## src/rtl/hatch_pkg.sv

```systemverilog
// Shared definitions for the egg incubation controller: FSM states and display image indices.
package hatch_pkg;

  typedef enum logic [1:0] {
    S_IDLE     = 2'd0,
    S_INCUBATE = 2'd1,
    S_HATCHED  = 2'd2,
    S_FAILED   = 2'd3
  } state_t;

  localparam logic [4:0] DZ_LAST_STAGE = 5'd15;
  localparam logic [4:0] DZ_HATCHED    = 5'd16;
  localparam logic [3:0] TEMP_MAX      = 4'd15;

endpackage

```

## src/rtl/hatch_ctrl_temp_ctrl.sv

```systemverilog
// Saturating incubator temperature with periodic drift-down driven by the tick timebase.
module temp_ctrl
  import hatch_pkg::*;
#(
  parameter int DRIFT_TICKS = 2,
  parameter int TEMP_INIT   = 8
) (
  input  logic       clk,
  input  logic       rst,
  input  logic       load,
  input  logic       en,
  input  logic       up,
  input  logic       down,
  input  logic       tick,
  output logic [3:0] temp
);

  localparam int DW = (DRIFT_TICKS > 1) ? $clog2(DRIFT_TICKS) : 1;

  logic [DW-1:0] dcnt;
  logic          drift_ev;
  logic [3:0]    temp_nxt;
  int            t;

  assign drift_ev = tick && (dcnt == DW'(DRIFT_TICKS - 1));

  // up/down/drift combine into a single net step, clamped to the 4-bit range
  always_comb begin
    t = int'(temp) + int'(up) - int'(down) - int'(drift_ev);
    temp_nxt = temp;
    if (t < 0)                  temp_nxt = 4'd0;
    else if (t > int'(TEMP_MAX)) temp_nxt = TEMP_MAX;
    else                        temp_nxt = 4'(t);
  end

  always_ff @(posedge clk) begin
    if (rst || load) begin
      temp <= 4'(TEMP_INIT);
      dcnt <= '0;
    end else if (en) begin
      temp <= temp_nxt;
      if (tick) dcnt <= drift_ev ? '0 : dcnt + DW'(1);
    end
  end

endmodule

```

## src/rtl/hatch_ctrl.sv

```systemverilog
// Incubation FSM: stages the egg image on tick, fails on unsafe temperature, strobes the display.
module hatch_ctrl
  import hatch_pkg::*;
#(
  parameter int STAGE_TICKS = 4,
  parameter int DRIFT_TICKS = 2,
  parameter int TEMP_INIT   = 8,
  parameter int TEMP_LO     = 3,
  parameter int TEMP_HI     = 12
) (
  input  logic       clk,
  input  logic       rst,
  input  logic       start,
  input  logic       heat_up,
  input  logic       heat_down,
  input  logic       tick,
  output logic [4:0] dz_num,
  output logic       dst,
  output logic       fail,
  output logic [3:0] temp,
  output logic       busy
);

  localparam int SW = (STAGE_TICKS > 1) ? $clog2(STAGE_TICKS) : 1;

  state_t        state;
  logic [SW-1:0] scnt;
  logic          temp_bad;
  logic          stage_ev;

  temp_ctrl #(
    .DRIFT_TICKS(DRIFT_TICKS),
    .TEMP_INIT  (TEMP_INIT)
  ) u_temp (
    .clk (clk),
    .rst (rst),
    .load(start),
    .en  (busy),
    .up  (heat_up),
    .down(heat_down),
    .tick(tick),
    .temp(temp)
  );

  // judged on the registered temperature, so a bad value fails one cycle after it appears
  assign temp_bad = (temp < 4'(TEMP_LO)) || (temp > 4'(TEMP_HI));
  assign stage_ev = tick && (scnt == SW'(STAGE_TICKS - 1));

  always_ff @(posedge clk) begin
    if (rst) begin
      state  <= S_IDLE;
      dz_num <= '0;
      dst    <= 1'b0;
      fail   <= 1'b0;
      busy   <= 1'b0;
      scnt   <= '0;
    end else begin
      dst <= 1'b0;
      if (start) begin
        state  <= S_INCUBATE;
        dz_num <= '0;
        fail   <= 1'b0;
        busy   <= 1'b1;
        scnt   <= '0;
        dst    <= 1'b1;
      end else if (state == S_INCUBATE) begin
        if (temp_bad) begin
          state <= S_FAILED;
          fail  <= 1'b1;
          busy  <= 1'b0;
          dst   <= 1'b1;
        end else if (tick) begin
          scnt <= stage_ev ? '0 : scnt + SW'(1);
          if (stage_ev) begin
            dst <= 1'b1;
            if (dz_num == DZ_LAST_STAGE) begin
              dz_num <= DZ_HATCHED;
              state  <= S_HATCHED;
              busy   <= 1'b0;
            end else begin
              dz_num <= dz_num + 5'd1;
            end
          end
        end
      end
    end
  end

endmodule
```

## config.mk

```make
export PLATFORM = asap7
export DESIGN_NAME = hatch_ctrl
export DESIGN_NICKNAME = d
export VERILOG_FILES = /design/src/rtl/hatch_pkg.sv /design/src/rtl/hatch_ctrl_temp_ctrl.sv /design/src/rtl/hatch_ctrl.sv
export SDC_FILE = /design/constraint.sdc
export NUM_CORES = 1
export LEC_CHECK = 0
export BUFFER_PORTS_ARGS = -buffer_cell BUFx2_ASAP7_75t_R
export CORE_ASPECT_RATIO = 0.6
export CORE_MARGIN = 1.5
export CORE_UTILIZATION = 49
export CORNER = TC
export DETAILED_ROUTE_END_ITERATION = 7
export PLACE_DENSITY = 0.68
export RECOVER_POWER = 25
export SKIP_CTS_REPAIR_TIMING = 1
export SYNTH_ARGS = -nofsm -noshare
export SYNTH_HDL_FRONTEND = slang
export SYNTH_HIERARCHICAL = 1
export SYNTH_MINIMUM_KEEP_SIZE = 0
export SYNTH_SLANG_ARGS = --single-unit
```

## constraint.sdc

```tcl
# times in ps, capacitances in fF
create_clock -name clk -period 330 [get_ports clk]
set_input_delay 16.5 -clock clk [delete_from_list [all_inputs] [get_ports clk]]
set_output_delay 16.5 -clock clk [all_outputs]
set_load 5 [all_outputs]
```

* After elaboration in Yosys (flattened, before gate mapping)
Index checks and enable logic that the tools add are counted.
** Storage, ports and cells
- Output and inout bits :: 12
- Bits in registers :: 17
** Cells by class
- Reductions and logical operators :: 18
- Add/subtract/negate cells :: 6
- Multiplexer cells :: 22
- Magnitude comparators :: 4
- Bitwise logic cells :: 1
- Equal/unequal tests :: 3
** Operators with widths (count)
- 32-bit by 2-bit subtractor with 32-bit output :: 2
- 32-bit by 5-bit > comparator with 1-bit output (second input constant) :: 1
- 32-bit by 1-bit < comparator with 1-bit output (second input constant) :: 1
- 1-bit two-way mux :: 14
- 4-bit AND reduction :: 3
- 2-bit two-way mux :: 5
- 3-bit nonzero test :: 3
- 4-bit two-way mux :: 2
- 2-bit nonzero test :: 4
- 4-bit by 1-bit adder with 5-bit output :: 1
- 5-bit by 1-bit adder with 5-bit output (second input constant) :: 1
- 5-bit by 4-bit == test with 1-bit output (second input constant) :: 1
- 5-bit two-way mux :: 1
- 4-bit > comparator (second input constant) :: 1
- 4-bit by 2-bit < comparator with 1-bit output (second input constant) :: 1
- 2-bit AND reduction :: 2
- 3-bit AND reduction :: 1
- 2-bit by 1-bit adder with 2-bit output (second input constant) :: 1
- 2-bit by 1-bit == test with 1-bit output (second input constant) :: 1
- 2-bit == test (second input constant) :: 1
- 1-bit logical AND :: 2
- 1-bit logical OR :: 2
- 2-bit OR reduction :: 1
- 1-bit adder (second input constant) :: 1
- 1-bit inverter :: 1

* Depth between registers and ports, before layout
- Word-level depth :: 7
- Gate-level depth with buffers :: 9
- Mapped depth without buffers :: 9

* Hierarchy
Netlist, hierarchy kept.
** By module, submodules not included
- hatch_ctrl :: instances 1, cells each 69, sequential area each 3.499 um^2, area an instance 9.025 um^2
- temp_ctrl :: instances 1, cells each 52, sequential area each 1.458 um^2, area an instance 6.284 um^2

* Worst setup path after synthesis
OpenSTA, ideal clock, no wires.
- Path kind :: register to register
- Start point :: register u_temp.temp[0]
- End point :: register u_temp.temp[1]
- Data required time :: 323.6 ps
- Period minus slack after synthesis :: 312.8 ps
- Path buffers :: 0
- Setup slack :: 17.2 ps
- Data arrival time :: 306.3 ps
- Cell stages (with the launch flop) :: 9
- Path through :: DFFHQNx1 > NOR2x1 > FAx1 > XNOR2x1 > XNOR2x2 > OR4x1 > OR2x2 > OA211x2 > AO32x1
** On the way
- Word-level cells in the longest chain between the ends :: 6
- Elaborated cells between the ends (all ways) :: 7
- Those cells by class :: add/sub: 3; order compare: 2; mux: 2
** RTL lines
- start, declared :: line hatch_ctrl_temp_ctrl.sv:15 : output logic [3:0] temp
- start signal, assigned :: line hatch_ctrl_temp_ctrl.sv:38 : temp <= 4'(TEMP_INIT);
- start signal, assigned :: line hatch_ctrl_temp_ctrl.sv:41 : temp <= temp_nxt;
- 4-bit by 1-bit adder with 5-bit output * :: line hatch_ctrl_temp_ctrl.sv:29 : t = int'(temp) + int'(up) - int'(down) - int'(drift_ev);
- 32-bit by 2-bit subtractor with 32-bit output * (2 in a row) :: line hatch_ctrl_temp_ctrl.sv:29
- 32-bit by 5-bit > comparator with 1-bit output :: line hatch_ctrl_temp_ctrl.sv:32 : else if (t > int'(TEMP_MAX)) temp_nxt = TEMP_MAX;
- 4-bit two-way mux :: line hatch_ctrl_temp_ctrl.sv:32
- 4-bit two-way mux * :: line hatch_ctrl_temp_ctrl.sv:31 : if (t < 0) temp_nxt = 4'd0;
Every way passes the cells marked *; elsewhere a longest branch is shown, timed or not.
A chain may end at the register's enable or synchronous reset.

* Final worst setup path
- Start point :: register u_temp.temp[0]
- End point :: register u_temp.temp[2]
Same word-level chain as after synthesis.

==> flow_summary_export.csv <==
group,metric,value,unit
status,status,"finished clean",
worst_setup_path,crit_arrival,367,ps
timing,period_minus_slack,323,ps
logic_synthesis,yosysSeqAreaShare,0.324,
worst_setup_path,reg2reg_to,"u_temp/temp[2]",
logic_synthesis,synth-async-reset-ratio,0,
cts,clkSinkCount,17,
timing,skew,3.08,ps
worst_setup_path,critical_path.max_fanout,3,
layout,area_growth,18.5,%
placed_design,placed_area,17.5,um^2
pwr,p_leak,0.0158,uW
die,coreArea,29.1,um^2
routing,route.detailed.drc,0,
pwr,power_frac_seq,0.521,
logic_synthesis,ys.flop_type,"DFFHQNx1",
pwr,comb_power_share,0.224,
min_path,hold_start,"rst",
worst_setup_path,path_class,"reg -> reg",
pwr,p_per_area,6790,nW/um^2
routing,drt_pass1_iterations,3,
routing,ant_nets,0,
cts,tritoncts,"done",
logic_synthesis,synth_common_cells,"INVx1, DFFHQNx1, NOR2x1",
cts,cts_made_buffers,3,
timing,fmax,3100,MHz
worst_setup_path,r2r_start,"u_temp/temp[0]",
logic_synthesis,yosysTopAreaCell,"DFFHQNx1",
routing,first_iter_violations,14,
logic_synthesis,avgSynthCellArea,0.127,um^2
routing,viasPerCell,6.50,
worst_setup_path,end_kind,"register",
placed_design,numPortBuffers,17,
routing,vias,1150,
pwr,p_sw,35.8,uW
timing,worst_pin_slew,72.0,ps
logic_synthesis,synth.yosys.warnings,33,
flow_run,cap_violations,0,
timing,finalSetupTns,0,ps
die,dieArea,74.9,um^2
die,ios,18,
timing,period_share,0.978,
grt,grt_start_max_net_pins,10,
timing,hold_viol_final,0,
grt,grt_pass1_wl,471,um
min_path,whs_endpoint,"state[0]",
layout,nets,155,
cts,worstSkewPairLatency,44,ps
cts,clkTransAtPathRegs,30,ps
worst_setup_path,cp.required,375,ps
logic_synthesis,synth_most_common_cell,"INVx1",
routing,routed_wl,290,um
pwr,p_sw_frac,0.290,
placed_design,post-place-ws,1.48,ps
layout,nFillCells,151,
routing,top_layer_used,"M5",
grt,grt_pass1_vias,1002,
worst_setup_path,reg2reg_slack,7,ps
logic_synthesis,ys_ff_latch,17,
logic_synthesis,synth_area,15.3,um^2
timing,rsz0062_at_grt,"no",
timing,slew_violations,0,
cts,cts.path.max_buffers,2,
worst_setup_path,worstRegToRegCells,8,
layout,final_cell_area,18.1,um^2
layout,n_antenna_cell,0,
worst_setup_path,cp-start-kind,"register",
timing,setup_viol,0,
min_path,hold_class,"in -> reg",
routing,wl_m3,109,um
pwr,power_frac_clock,0.255,
timing,slew_headroom,0.775,
placed_design,dpl.hpwl,239,um
min_path,min_path_cells,3,
cts,h-tree-depth,1,
timing,worst_slack,7.25,ps
cts,clockRootBuffer,"BUFx2",
placed_design,gp_congestion,0.499,
routing,wl_per_cell,1.64,um
logic_synthesis,syn_nets,128,
logic_synthesis,yosys.area.top_type_share,0.324,
logic_synthesis,synth_area_leaders,"DFFHQNx1, INVx1, NOR2x1",
die,die_h,7.33,um
logic_synthesis,synth_cell_types,28,
pwr,ir_drop,0.00186,V
grt,grt_usage,0.0507,
pwr,internal-power,87.3,uW
logic_synthesis,syn-instance-count,121,
die,start_util,0.526,
routing,wl_m4,37,um
die,placementRows,15,
grt,gr-total-overflow,0,
die,die_w,10.2,um
layout,drive_above_1_share,0.374,
routing,m2_length,133,um
cell type report:
| cell class | instances | area (um^2) | area share |
|---|---|---|---|
| Multi-Input combinational cell | 78 | 9.16 | 0.505 |
| Tap cell | 30 | 0.875 | 0.0482 |
| Inverter | 25 | 1.12 | 0.0619 |
| Clock buffer | 4 | 0.292 | 0.0161 |
| Timing Repair Buffer | 23 | 1.74 | 0.0957 |
| Sequential cell | 17 | 4.96 | 0.273 |
per-stage QoR:
| step | total power (uW) | utilization | std cells | hold slack [ps] |
|---|---|---|---|---|
| 3_3_place_gp | 92.9 | 0.603 | 169 | 40.3 |
| 2_1_floorplan | 87.5 | - | 121 | 25.6 |
| 3_5_place_dp | 93.0 | 0.603 | 169 | 40.8 |
| 5_1_grt | 127 | 0.624 | 177 | 2.55 |
| 6_report | 123 | 0.624 | 177 | 3.21 |
| 4_1_cts | 123 | 0.613 | 173 | -13.3 |
worst max-delay path by stage:
stage / from / endpoint / cells after the start
after floorplan: u_temp/temp[0] / u_temp/temp[1] / 8
after global placement: heat_down / u_temp/temp[0] / 10
after detailed placement: heat_down / u_temp/temp[2] / 10
after CTS: u_temp/temp[0] / u_temp/temp[2] / 8
after global routing: u_temp/temp[0] / u_temp/temp[2] / 8
final: u_temp/temp[0] / u_temp/temp[2] / 8
per-layer routing:
| layer | up-vias | global-route usage |
|---|---|---|
| M4 | 12 | 0.0316 |
| M3 | 72 | 0.0769 |
| M2 | 607 | 0.129 |
| M5 | 0 | 0.0119 |
| M6 | 0 | 0 |
| M1 | 459 | - |
| M7 | - | 0 |
power groups by stage:
stage	clock network (uW)	registers [uW]	logic [uW]
detailed placement	0	66.8	26.3
finish	31.4	64.1	27.6
global route	34.0	64.2	28.8
CTS	32.0	64.1	26.4
floorplan	0	66.7	20.8
global placement	0	66.7	26.2
state kept, by name (all words and copies together), names as in the netlist:
signal       count
u_temp/temp      4
dz_num           5
state            2
busy             1
u_temp/dcnt      1
scnt             2
dst              1
fail             1
kinds of logic (layout without fill, tap and decap cells):
group | count (synthesis) | count (layout) | synth area share
xor gates and xnor gates | 9 | 9 | 0.0981
and+or+nand+nor | 38 | 38 | 0.247
DFF | 17 | 17 | 0.324
buffers and inverters | 26 | 52 | 0.0781
AOI/OAI and AO/OA | 30 | 30 | 0.240
adders and majority gates | 1 | 1 | 0.0133
cell usage in the layout, fill, tap and decap left out, drive strengths merged:
master,n
BUF,27
INV,25
DFFHQN,17
NOR2,10
XNOR2,9
AOI21,7
AND2,5
OA21,5
AND3,5
OA211,4
AO21,4
AND5,4
OR5,3
OR3,3
NAND2,3
AO32,3
OR2,3
OR4,2
AOI211,2
OAI21,2
AO31,2
AO22,1
FA,1
critical path, cell delays in order (launching register included):
cell      delay (ps)
DFFHQNx1          63
NOR2x1            21
FAx1              37
XNOR2x1           30
XNOR2x2           40
OR4x1             39
OR2x2             25
OA211x2           33
AO32x1            33
(Power assumes the default switching activity.)
